==> src/rtl/uart_tx_stim_pkg.sv <==
// Shared UART definitions: data width, default divider/FIFO depth and the
// transmitter state encoding used by uart_tx_stim and its FIFO.
package uart_tx_stim_pkg;

  localparam int UART_DATA_W         = 8;
  localparam int UART_DEF_DIV_RATE   = 260;  // 38400 baud at 10 MHz
  localparam int UART_DEF_FIFO_DEPTH = 8;

  typedef enum logic [1:0] {
    ST_IDLE  = 2'd0,
    ST_START = 2'd1,
    ST_DATA  = 2'd2,
    ST_STOP  = 2'd3
  } tx_state_t;

endpackage

==> src/rtl/uart_tx_fifo.sv <==
// Byte FIFO feeding the UART transmitter. Head byte is presented on dout
// combinationally; pushes while full are dropped and latch a sticky overflow.
module uart_tx_fifo
  import uart_tx_stim_pkg::*;
#(
  parameter int DEPTH = UART_DEF_FIFO_DEPTH
) (
  input  logic                   clk,
  input  logic                   reset,
  input  logic                   push,
  input  logic                   pop,
  input  logic [UART_DATA_W-1:0] din,
  output logic [UART_DATA_W-1:0] dout,
  output logic                   full,
  output logic                   empty,
  output logic                   overflow
);

  localparam int PTR_W = $clog2(DEPTH);
  localparam logic [PTR_W:0] COUNT_FULL = (PTR_W + 1)'(DEPTH);

  logic [UART_DATA_W-1:0] mem [DEPTH];
  logic [PTR_W-1:0]       wr_ptr;
  logic [PTR_W-1:0]       rd_ptr;
  logic [PTR_W:0]         count;
  logic                   do_push;
  logic                   do_pop;

  // A push is judged against the pre-edge full flag, so a same-edge pop
  // does not make room for it.
  assign do_push = push && !full;
  assign do_pop  = pop && !empty;

  assign full  = (count == COUNT_FULL);
  assign empty = (count == '0);
  assign dout  = mem[rd_ptr];

  // Storage array: written only on accepted pushes, never reset.
  always_ff @(posedge clk) begin
    if (!reset && do_push) begin
      mem[wr_ptr] <= din;
    end
  end

  // Pointers, occupancy and sticky overflow; pointers wrap naturally at DEPTH.
  always_ff @(posedge clk) begin
    if (reset) begin
      wr_ptr   <= '0;
      rd_ptr   <= '0;
      count    <= '0;
      overflow <= 1'b0;
    end else begin
      if (do_push) wr_ptr <= wr_ptr + 1'b1;
      if (do_pop)  rd_ptr <= rd_ptr + 1'b1;
      case ({do_push, do_pop})
        2'b10:   count <= count + 1'b1;
        2'b01:   count <= count - 1'b1;
        default: count <= count;
      endcase
      if (push && full) overflow <= 1'b1;
    end
  end

endmodule

==> src/rtl/uart_tx_stim.sv <==
// 8N1 UART transmitter used as a stimulus source for the chip's uart_rx.
// Bytes are queued in uart_tx_fifo and serialised LSB first.
//
//   state    | meaning
//   ST_IDLE  | line high, waiting for a queued byte
//   ST_START | start bit (low) for DIV_RATE cycles
//   ST_DATA  | eight data bits, LSB first, DIV_RATE cycles each
//   ST_STOP  | stop bit (high) for DIV_RATE cycles, tx_end on exit
module uart_tx_stim
  import uart_tx_stim_pkg::*;
#(
  parameter int DIV_RATE   = UART_DEF_DIV_RATE,
  parameter int FIFO_DEPTH = UART_DEF_FIFO_DEPTH
) (
  input  logic                   clk,
  input  logic                   reset,
  input  logic                   wr_en,
  input  logic [UART_DATA_W-1:0] wr_data,
  output logic                   full,
  output logic                   empty,
  output logic                   overflow,
  output logic                   tx,
  output logic                   busy,
  output logic                   tx_end
);

  localparam int BAUD_W = $clog2(DIV_RATE);
  localparam logic [BAUD_W-1:0] BAUD_LAST = BAUD_W'(DIV_RATE - 1);

  tx_state_t              state, state_nxt;
  logic [BAUD_W-1:0]      baud_cnt, baud_nxt;
  logic [2:0]             bit_cnt, bit_nxt;
  logic [UART_DATA_W-1:0] shift_reg, shift_nxt;
  logic                   tx_nxt;
  logic                   tx_end_nxt;
  logic                   pop;
  logic [UART_DATA_W-1:0] fifo_dout;
  logic                   baud_done;

  uart_tx_fifo #(
    .DEPTH (FIFO_DEPTH)
  ) u_fifo (
    .clk      (clk),
    .reset    (reset),
    .push     (wr_en),
    .pop      (pop),
    .din      (wr_data),
    .dout     (fifo_dout),
    .full     (full),
    .empty    (empty),
    .overflow (overflow)
  );

  assign baud_done = (baud_cnt == BAUD_LAST);
  assign busy      = (state != ST_IDLE);

  // Next-state logic; tx is computed one cycle ahead so the pin comes from a flop.
  always_comb begin
    state_nxt  = state;
    baud_nxt   = baud_cnt + 1'b1;
    bit_nxt    = bit_cnt;
    shift_nxt  = shift_reg;
    tx_nxt     = tx;
    tx_end_nxt = 1'b0;
    pop        = 1'b0;
    case (state)
      ST_IDLE: begin
        baud_nxt = '0;
        if (!empty) begin
          pop       = 1'b1;
          shift_nxt = fifo_dout;
          tx_nxt    = 1'b0;
          state_nxt = ST_START;
        end
      end
      ST_START: begin
        if (baud_done) begin
          baud_nxt  = '0;
          tx_nxt    = shift_reg[0];
          shift_nxt = {1'b0, shift_reg[UART_DATA_W-1:1]};
          state_nxt = ST_DATA;
        end
      end
      ST_DATA: begin
        if (baud_done) begin
          baud_nxt = '0;
          if (bit_cnt == 3'd7) begin
            bit_nxt   = '0;
            tx_nxt    = 1'b1;
            state_nxt = ST_STOP;
          end else begin
            bit_nxt   = bit_cnt + 1'b1;
            tx_nxt    = shift_reg[0];
            shift_nxt = {1'b0, shift_reg[UART_DATA_W-1:1]};
          end
        end
      end
      ST_STOP: begin
        if (baud_done) begin
          baud_nxt   = '0;
          tx_end_nxt = 1'b1;
          state_nxt  = ST_IDLE;
        end
      end
      default: begin
        baud_nxt  = '0;
        tx_nxt    = 1'b1;
        state_nxt = ST_IDLE;
      end
    endcase
  end

  // State register; reset aborts any frame in progress and parks the line high.
  always_ff @(posedge clk) begin
    if (reset) begin
      state     <= ST_IDLE;
      baud_cnt  <= '0;
      bit_cnt   <= '0;
      shift_reg <= '0;
      tx        <= 1'b1;
      tx_end    <= 1'b0;
    end else begin
      state     <= state_nxt;
      baud_cnt  <= baud_nxt;
      bit_cnt   <= bit_nxt;
      shift_reg <= shift_nxt;
      tx        <= tx_nxt;
      tx_end    <= tx_end_nxt;
    end
  end

endmodule

==> config.mk <==
export PLATFORM = asap7
export DESIGN_NAME = uart_tx_stim
export DESIGN_NICKNAME = d
export VERILOG_FILES = /design/src/rtl/uart_tx_stim_pkg.sv /design/src/rtl/uart_tx_fifo.sv /design/src/rtl/uart_tx_stim.sv
export SDC_FILE = /design/constraint.sdc
export NUM_CORES = 1
export LEC_CHECK = 0
export ABC_CLOCK_PERIOD_IN_PS = 202
export BUFFER_PORTS_ARGS = -buffer_cell BUFx2_ASAP7_75t_R
export CELL_PAD_IN_SITES_DETAIL_PLACEMENT = 1
export CELL_PAD_IN_SITES_GLOBAL_PLACEMENT = 2
export CORE_AREA = 1 1 16.3 16.5
export CORNER = BC
export DETAILED_ROUTE_END_ITERATION = 10
export DIE_AREA = 0 0 17.3 17.5
export PLACE_DENSITY_LB_ADDON = 0.12
export SLEW_MARGIN = 20
export SYNTH_ARGS = -nofsm -noshare
export SYNTH_HDL_FRONTEND = slang
export SYNTH_SLANG_ARGS = --single-unit
==> constraint.sdc <==
# times in ps, capacitances in fF
create_clock -name clk -period 202 [get_ports clk]
set_input_delay 40.4 -clock clk [delete_from_list [all_inputs] [get_ports clk]]
set_output_delay 40.4 -clock clk [all_outputs]
set_load 2 [all_outputs]
==> out/qor.txt, run 1 <==
Outcome: complete, no violations
Cells after Synth: 519
Iter 0 DRT Violations: 94
Top FF cell, synth: DFFHQNx1
Die area: 303 um2
Die W: 17.3 um
Worst Hold Class: input port to register
Peak VDD IR: 0.00798 V
Final hold vios: 0
Most frequent cells after synthesis: DFFHQNx1, AO21x1, NOR2x1, NAND2x1, INVx1
Dpl cells: 655
Core box area: 234 um2
Place WS: 4.88 ps
Final WS setup: 3.45 ps
Relative slew slack: 0.798
Crit end category: output pin
Number of flip-flops in the largest register: 64
Grt ovf: 0
Hold Crit Depth: 2
CTS tree: built
Syn. warnings: 1
Clock root buffer: BUFx4
Final setup viols: 0
Vias in the first global route: 4261
HPWL after DPL: 967 um
Largest area contributor in the netlist: DFFHQNx1
Final period util: 0.983
Top cells by area, synth: DFFHQNx1, AO21x1, NOR2x1
Ports: 17
Vias per cell: 6.51
Worst endpoint data arrival time: 158 ps
Slew Viols, Final: 0
Antenna-violating nets left: 0
P&R area growth vs syn: 11.5%
First drt pass iteration count: 3
Skew final: 4.04 ps
H-tree level count: 3
Slew @ Worst Pin: 64.8 ps
Top-count cell post-synth: DFFHQNx1
Num CTS Buffers: 9
CP max-delay cell: DFFHQNx2
Pwr per Cell Area: 35500 nW/um2
Die Y: 17.5 um
Share of synthesized flip-flops with an asynchronous set or reset: 0
Sum Neg Setup Slack: 0 ps
Share of cells above drive strength 1: 0.280
Critical path class: register to output pin
Worst reg-to-reg path cell count: 8
Antenna Diode Count: 0
Crit path max fanout: 3
Min Hold Slack: 3.39 ps
CP dominant cell by count: BUFx3
FP Rows: 57
Static Leak: 48.6 nW
Seq/Total Area, Yosys: 0.432
Critical Path, Cell by Cell: NAND3x1 > BUFx3 > NOR2x2 > BUFx3
Nets: 565
Worst skew pair latency: 50 ps
Top cell type's share of synthesized area: 0.432
Type of origin of the critical path: register
RSZ-0062 raised after global routing: yes
PortBufs: 16
Fillers: 1277
CP max stage delay: 48 ps
Synth Register Bits: 102
Max Clk Rate: 5040 MHz
Layout Cells excl Fill: 671
Final WL: 1.40 mm
Cell Area, Synth: 68.8 um2
Via count: 4370
Initial Util: 0.294
CP required: 162 ps
Wirelength per Cell: 2.09 um
Drt drc: 0
Clock sink count: 102
Worst-path clk slew: 23 ps
First-pass GRT wire length: 2.20 mm
Distinct cells, synth: 33
Total GRT Usage: 0.0582
Routability cong.: 0.522
Syn nets: 531
Largest net degree at the start of global routing: 33
CTS Buffer Depth: 2
Mean cell area of the mapped netlist: 0.133 um2
Final core occ: 0.327
Minimum clock period: 199 ps
Max-cap violations: 0
[cell families (layout without fill, tap and decap cells)]
family	Yosys count	after routing	share of synthesized area
simple gates	199	199	0.274
compound gates	130	130	0.196
fa+ha+maj	1	1	0.00297
buf+inv	79	117	0.0763
xor+xnor	8	8	0.0187
flops	102	102	0.432
[routing by layer]
| metal | track usage | wire, um | part of all wire | vias to the layer above |
|---|---|---|---|---|
| M7 | 0 | 0 | 0 | - |
| M6 | 0 | 0 | 0 | 0 |
| M5 | 0.0138 | 21 | 0.015 | 0 |
| M4 | 0.0154 | 41 | 0.029 | 14 |
| M3 | 0.120 | 694 | 0.50 | 72 |
| M2 | 0.134 | 643 | 0.46 | 2468 |
| M1 | - | - | - | 1816 |
[final cells by class]
type	instances	area, um2	share of cell area
Multi-Input combinational cell	338	33.9	0.442
Clock buffer	12	1.71	0.0222
Inverter	45	1.97	0.0257
Clock inverter	3	0.467	0.00608
Timing Repair Buffer	57	5.53	0.0720
Sequential cell	102	29.8	0.388
Tap cell	114	3.32	0.0433
[layout by cell type (no fill, tap or decap), drive strengths merged, types with 4 or more instances in the layout]
cell type  Yosys  routed
OR2            5       5
XOR2           4       4
AO21          70      70
OR5           10      10
AND3          17      17
XNOR2          4       4
OA211         31      31
INV           45      47
DFFHQN       102     102
OA21          10      10
AND4          11      11
NAND2         58      58
AOI211         8       8
OR4            5       5
NOR2          65      65
OR3            8       8
BUF           34      69
AND2          14      14
OAI21          6       6
[worst max-delay path, delay by kind of cell (launching register included)]
kind | cells | cell delay (ps)
DFF | 1 | 48
buffers and inverters | 2 | 34
and+or+nand+nor | 2 | 26
[metrics by stage]
stage / power [W] / area [um2]
finish: 0.00272 / 76.7
global route: 0.00282 / 76.7
CTS: 0.00275 / 76.5
detailed placement: 0.00227 / 74.3
global placement: 0.00226 / 74.3
floorplan: 0.00210 / 68.9
[path summary, 6_finish.rpt]
kind               startpoint          endpoint  slack [ps]
max           u_fifo.count[2]              full           3
min                     reset   u_fifo.count[2]           3
max reg2reg   u_fifo.count[1]   u_fifo.count[2]           5
min reg2reg  u_fifo.mem[1][5]  u_fifo.mem[1][5]          46
[what timing repair did]
item / CTS / global route
pin swaps: 2 / 2
setup buffers: 1 / 1
hold buffers: 0 / 0
resized for setup: 2 / 3
setup endpoints to repair: 3 / 3
endpoints found under the hold margin: 0 / 0
[where the power goes]
| part | switching [W] | leakage (nW) | internal (W) |
|---|---|---|---|
| registers | 0.000141 | 15.2 | 0.00107 |
| clock network | 0.000270 | 1.65 | 0.000228 |
| logic | 0.000475 | 31.8 | 0.000534 |
| total | 0.000886 | 48.6 | 0.00184 |
(Power assumes the default switching activity.)
==> run 2, diff against run 1 <==
--- a/config.mk
+++ b/config.mk
@@ -9,12 +9,14 @@
 export BUFFER_PORTS_ARGS = -buffer_cell BUFx2_ASAP7_75t_R
 export CELL_PAD_IN_SITES_DETAIL_PLACEMENT = 1
 export CELL_PAD_IN_SITES_GLOBAL_PLACEMENT = 2
-export CORE_AREA = 1 1 16.3 16.5
+export CORE_AREA = 1 1 16.5 16.7
 export CORNER = BC
 export DETAILED_ROUTE_END_ITERATION = 10
-export DIE_AREA = 0 0 17.3 17.5
+export DIE_AREA = 0 0 17.5 17.7
 export PLACE_DENSITY_LB_ADDON = 0.12
 export SLEW_MARGIN = 20
 export SYNTH_ARGS = -nofsm -noshare
 export SYNTH_HDL_FRONTEND = slang
+export SYNTH_HIERARCHICAL = 1
+export SYNTH_MINIMUM_KEEP_SIZE = 0
 export SYNTH_SLANG_ARGS = --single-unit
==> run 2 against run 1 <==
Against the previous run:
- the run now ends with setup timing unresolved
- sequential power down 3%
- sequential cell count unchanged
- non-clock buffer count up 27
- highest routed layer unchanged
==> out/qor.txt, run 2 <==
Static Leak: 58.4 nW
Total GRT Usage: 0.0602
Final period util: 1.01
Slew @ Worst Pin: 51.8 ps
Place WS: -7.28 ps
PortBufs: 16
Most frequent cells in the layout: DFFHQNx1, NAND2x1, AO21x1
Worst reg-to-reg path cell count: 8
Commonest non-fill, non-tap cell in the layout: DFFHQNx1
Clock sink count: 102
Number of flip-flops in the largest register: 64
Top cells by area, synth: DFFHQNx1, NAND2x1, AO21x1
CTS Buffer Depth: 2
Final WL: 1.53 mm
Final setup viols: 19
Slew Viols, Final: 0
Crit end category: register
Share of synthesized flip-flops with an asynchronous set or reset: 0
Top cell type's share of synthesized area: 0.419
Pwr per Cell Area: 36600 nW/um2
Share of cells above drive strength 1: 0.413
Ports: 17
Failing checks: setup timing
Nets: 607
Worst Setup EP: shift_reg[7]
Antenna Diode Count: 0
Clock root buffer: BUFx4
RSZ-0062 raised after global routing: yes
Most frequent cells after synthesis: DFFHQNx1, NAND2x1, AO21x1, NOR2x1, INVx1
M2 global-route usage: 0.154
H-tree level count: 3
P&R area growth vs syn: 17.5%
Top FF cell, synth: DFFHQNx1
FP Rows: 57
Core box area: 238 um2
Sum Neg Setup Slack: -23.0 ps
First drt pass iteration count: 3
Initial Util: 0.298
Wirelength per Cell: 2.14 um
Grt ovf: 0
Num CTS Buffers: 9
Worst skew pair latency: 52 ps
M4 Use GR: 0.0118
Tot Pwr: 0.00305 W
Max Clk Rate: 4880 MHz
Final instance area: 83.4 um2
Die W: 17.5 um
CP required: 245 ps
Vias in the first global route: 4550
Cell Area, Synth: 70.9 um2
Minimum clock period: 205 ps
Peak VDD IR: 0.00651 V
Top-count cell post-synth: DFFHQNx1
Worst Hold Class: input port to register
Largest area contributor in the netlist: DFFHQNx1
Vias per cell: 6.47
Mean cell area of the mapped netlist: 0.133 um2
M3 Resource Use GR: 0.112
Reg2reg end: shift_reg[7]
Cells after Synth: 534
Routability cong.: 0.514
Largest net degree at the start of global routing: 18
Worst-path clk slew: 24 ps
Skew final: 5.56 ps
Die Y: 17.7 um
CTS tree: built
Outcome: finished with violations
Crit path max fanout: 8
Synth Register Bits: 102
Fillers: 1316
R2R setup slack: -3 ps
Worst endpoint data arrival time: 248 ps
Antenna-violating nets left: 0
Drt drc: 0
Final hold vios: 0
Via count: 4620
Seq/Total Area, Yosys: 0.419
Iter 0 DRT Violations: 63
HPWL after DPL: 1.06 mm
GRT Max-Usage Layer: M2
Dpl cell area: 77.4 um2
Critical path class: register to register
Final WS setup: -2.82 ps
Syn nets: 546
Max-cap violations: 0
CTS Hold Buffers Added: 0
First-pass GRT wire length: 2.37 mm
Distinct cells, synth: 36
Syn. warnings: 33
Type of origin of the critical path: register
Relative slew slack: 0.838
Die area: 310 um2
run 2: cell count changes after synthesis, moves of 6 or more:
| cell | before | now |
|---|---|---|
| AO21x1 | 70 | 49 |
| OR3x1 | 8 | 16 |
| BUFx2 | 17 | 11 |
| OR2x2 | 4 | 13 |
| OA21x2 | 10 | 42 |
| NAND2x1 | 57 | 66 |
| OAI21x1 | 6 | 13 |
| NOR2x1 | 65 | 49 |
run 2: report_power, final:
part	switching (W)	internal [W]	leakage (nW)
clock	0.000288	0.000235	1.78
sequential	0.000144	0.00103	15.2
combinational	0.000578	0.000777	41.4
run 2: final cells by class:
cell class,count,area (um2),area share
clock inverter,4,0.408,0.00490
timing repair buffer,84,8.92,0.107
inverter,46,2.13,0.0255
multi-input combinational,352,37.1,0.445
clock buffer,12,1.71,0.0205
sequential,102,29.8,0.357
tap,114,3.32,0.0399
run 2: cells by family after synthesis:
family          count (synthesis)  share of synthesized area
simple gates                  197                      0.259
fa+ha+maj                       1                    0.00288
xor+xnor                       11                     0.0251
compound gates                143                      0.212
flops                         102                      0.419
buf+inv                        80                     0.0818
run 2: critical path, cell delays in order (launching register included):
cell	delay, ps
DFFHQNx2	56
BUFx6f	21
BUFx6f	19
NAND2x1	7
OA211x2	20
OR3x1	12
OA21x2	16
AND5x1	27
AO21x2	13
run 2: how the worst min path moves through the flow:
stage | startpoint | to | slack, ps | cells past startpoint
after CTS | wr_data[4] | u_fifo/mem[0][4] | 9 | 2
after floorplan | shift_reg[1] | shift_reg[1] | 39 | 1
after detailed placement | shift_reg[3] | shift_reg[3] | 40 | 1
final | wr_data[4] | u_fifo/mem[0][4] | 10 | 2
after global routing | wr_data[4] | u_fifo/mem[2][4] | 9 | 2
after global placement | shift_reg[6] | shift_reg[6] | 40 | 1
run 2: through the flow:
step / util / std cells / hold WS (ps)
2_1_floorplan: - / 534 / 38.8
3_3_place_gp: 0.325 / 682 / 40.0
3_5_place_dp: 0.325 / 682 / 40.1
4_1_cts: 0.339 / 706 / 8.96
5_1_grt: 0.351 / 714 / 8.53
6_report: 0.351 / 714 / 10.4
run 2: repair_timing:
item                       4_1_cts  5_1_grt
pin swaps                        8       15
gates cloned                     2        3
hold endpoints to repair         0        0
resized for setup               15       45
setup buffers                    6        5
setup endpoints to repair       16       60
run 2: metal layers:
metal / vias to the layer above / routed length, um
M7: - / 0
M3: 99 / 708
M5: 0 / 26
M4: 20 / 52
M6: 0 / 0
M2: 2596 / 738
M1: 1905 / -
==> run 3, diff against run 2 <==
--- a/config.mk
+++ b/config.mk
@@ -13,7 +13,9 @@
 export CORNER = BC
 export DETAILED_ROUTE_END_ITERATION = 10
 export DIE_AREA = 0 0 17.5 17.7
+export GPL_ROUTABILITY_DRIVEN = 0
 export PLACE_DENSITY_LB_ADDON = 0.12
+export SKIP_LAST_GASP = 1
 export SLEW_MARGIN = 20
 export SYNTH_ARGS = -nofsm -noshare
 export SYNTH_HDL_FRONTEND = slang
==> run 3 against run 2 <==
Against the previous run:
- the run still ends with setup timing unresolved
- combinational power barely moved
- sequential cell count unchanged
- critical path depth stayed put
- global-route usage unchanged
- sequential power is essentially flat
- sequential share of layout area is essentially flat
- clock-buffer cell count did not move
- routed wire length grew 0.20%
- die area stayed put
- clock power hardly changed
- cell count unchanged
- clock skew about the same
- critical path type unchanged
- critical endpoint unchanged
- largest cell class unchanged
- highest routed layer unchanged
==> out/qor.txt, run 3 (synthesized netlist as in run 2, its figures left out) <==
Peak VDD IR: 0.00651 V
Die Y: 17.7 um
Slew @ Worst Pin: 53.1 ps
Wl on M2: 738 um
Reg2reg end: shift_reg[7]
Layout Cells excl Fill: 714
Critical path class: register to register
Fillers: 1317
Most frequent cells in the layout: DFFHQNx1, NAND2x1, AO21x1
CTS tree: built
Largest net degree at the start of global routing: 18
Num CTS Buffers: 9
Static Leak: 58.4 nW
Hold Crit Depth: 2
Iter 0 DRT Violations: 56
Min-delay src: wr_data[4]
Worst endpoint data arrival time: 248 ps
CP required: 245 ps
Clock sink count: 102
Max-cap violations: 0
Via count: 4619
Skew final: 5.57 ps
Initial Util: 0.298
CP dominant cell by count: BUFx6f
Final WS setup: -3.26 ps
Grt ovf: 0
CTS Buffer Depth: 2
Crit end category: register
Commonest non-fill, non-tap cell in the layout: DFFHQNx1
Total GRT Usage: 0.0602
Drt drc: 0
Final period util: 1.02
Ports: 17
Number of flip-flops in the largest register: 64
Antenna-violating nets left: 0
Crit path max fanout: 8
Vias per cell: 6.47
Clock root buffer: BUFx4
Minimum clock period: 205 ps
Worst skew pair latency: 52 ps
Die W: 17.5 um
Pwr per Cell Area: 36600 nW/um2
PortBufs: 16
Worst-path clk slew: 24 ps
Slew Viols, Final: 0
H-tree level count: 3
CP max-delay cell: DFFHQNx2
Final setup viols: 20
HPWL after DPL: 1.06 mm
WP buf/inv: 2
Final WL: 1.53 mm
Critical Path, Cell by Cell: BUFx6f > BUFx6f > NAND2x1 > OA211x2 > OR3x1 > OA21x2 > AND5x1 > AO21x2
Outcome: finished with violations
M3 routed wirelength: 710 um
Share of cells above drive strength 1: 0.415
Max Clk Rate: 4870 MHz
Worst Hold End: u_fifo/mem[0][4]
R2R setup slack: -3 ps
First drt pass iteration count: 3
Final hold vios: 0
Place WS: -7.28 ps
Dpl cells: 682
FP Rows: 57
Failing checks: setup timing
Routed wl M4: 54 um
Core box area: 238 um2
Wirelength per Cell: 2.14 um
Nets: 607
Antenna Diode Count: 0
P&R area growth vs syn: 17.6%
Worst Hold Class: input port to register
Die area: 310 um2
Type of origin of the critical path: register
First-pass GRT wire length: 2.37 mm
Vias in the first global route: 4544
Relative slew slack: 0.834
CP max stage delay: 56 ps
Worst reg-to-reg path cell count: 8
RSZ-0062 raised after global routing: yes
Cell family contributing the most delay on the critical path: flip-flops
## run 3: what timing repair did
item                       in CTS  in global routing
pin swaps                       2                 23
setup buffers                   6                  5
gates resized for setup        13                 47
setup endpoints to repair      16                 62
hold buffers                    0                  0
cloned                          2                  3
## run 3: worst max path at each step
stage / start / endpoint / slack, ps / depth (start not counted)
global placement: register / shift_reg[3] / -8 / 9
floorplan: u_fifo/count[2] / u_fifo/count[2] / -28 / 11
CTS: u_fifo/count[1] / full / -5 / 5
global route: u_fifo/count[1] / full / -11 / 5
finish: register / shift_reg[7] / -3 / 8
detailed placement: register / shift_reg[3] / -7 / 9
## run 3: through the flow
step | utilization | instance area (um2) | power, W | hold slack [ps] | TNS (ps)
2_1_floorplan | - | 71.2 | 0.00220 | 38.8 | -47.9
3_3_place_gp | 0.325 | 77.4 | 0.00244 | 40.0 | -57.2
3_5_place_dp | 0.325 | 77.4 | 0.00244 | 40.1 | -59.1
4_1_cts | 0.339 | 80.5 | 0.00301 | 8.96 | -24.3
5_1_grt | 0.351 | 83.4 | 0.00316 | 8.53 | -279
6_report | 0.351 | 83.4 | 0.00305 | 10.3 | -30.7
## run 3: cell type report
class                   count  area [um2]  share of cell area
clock inverters             4       0.408             0.00489
flip-flops and latches    102        29.8               0.357
well taps                 114        3.32              0.0399
inverters                  46        2.13              0.0255
multi-input cells         352        37.1               0.445
clock buffers              12        1.71              0.0205
repair buffers             84        8.91               0.107
## run 3: where the power goes
part           switching (W)  internal, W
combinational       0.000579     0.000775
sequential          0.000147      0.00103
clock               0.000289     0.000235
total                0.00101      0.00204
## run 3: routing by layer
metal / share of wire / track usage
M7: 0 / 0
M6: 0 / 0
M5: 0.017 / 0.0165
M4: 0.035 / 0.0118
M3: 0.46 / 0.112
M2: 0.48 / 0.154
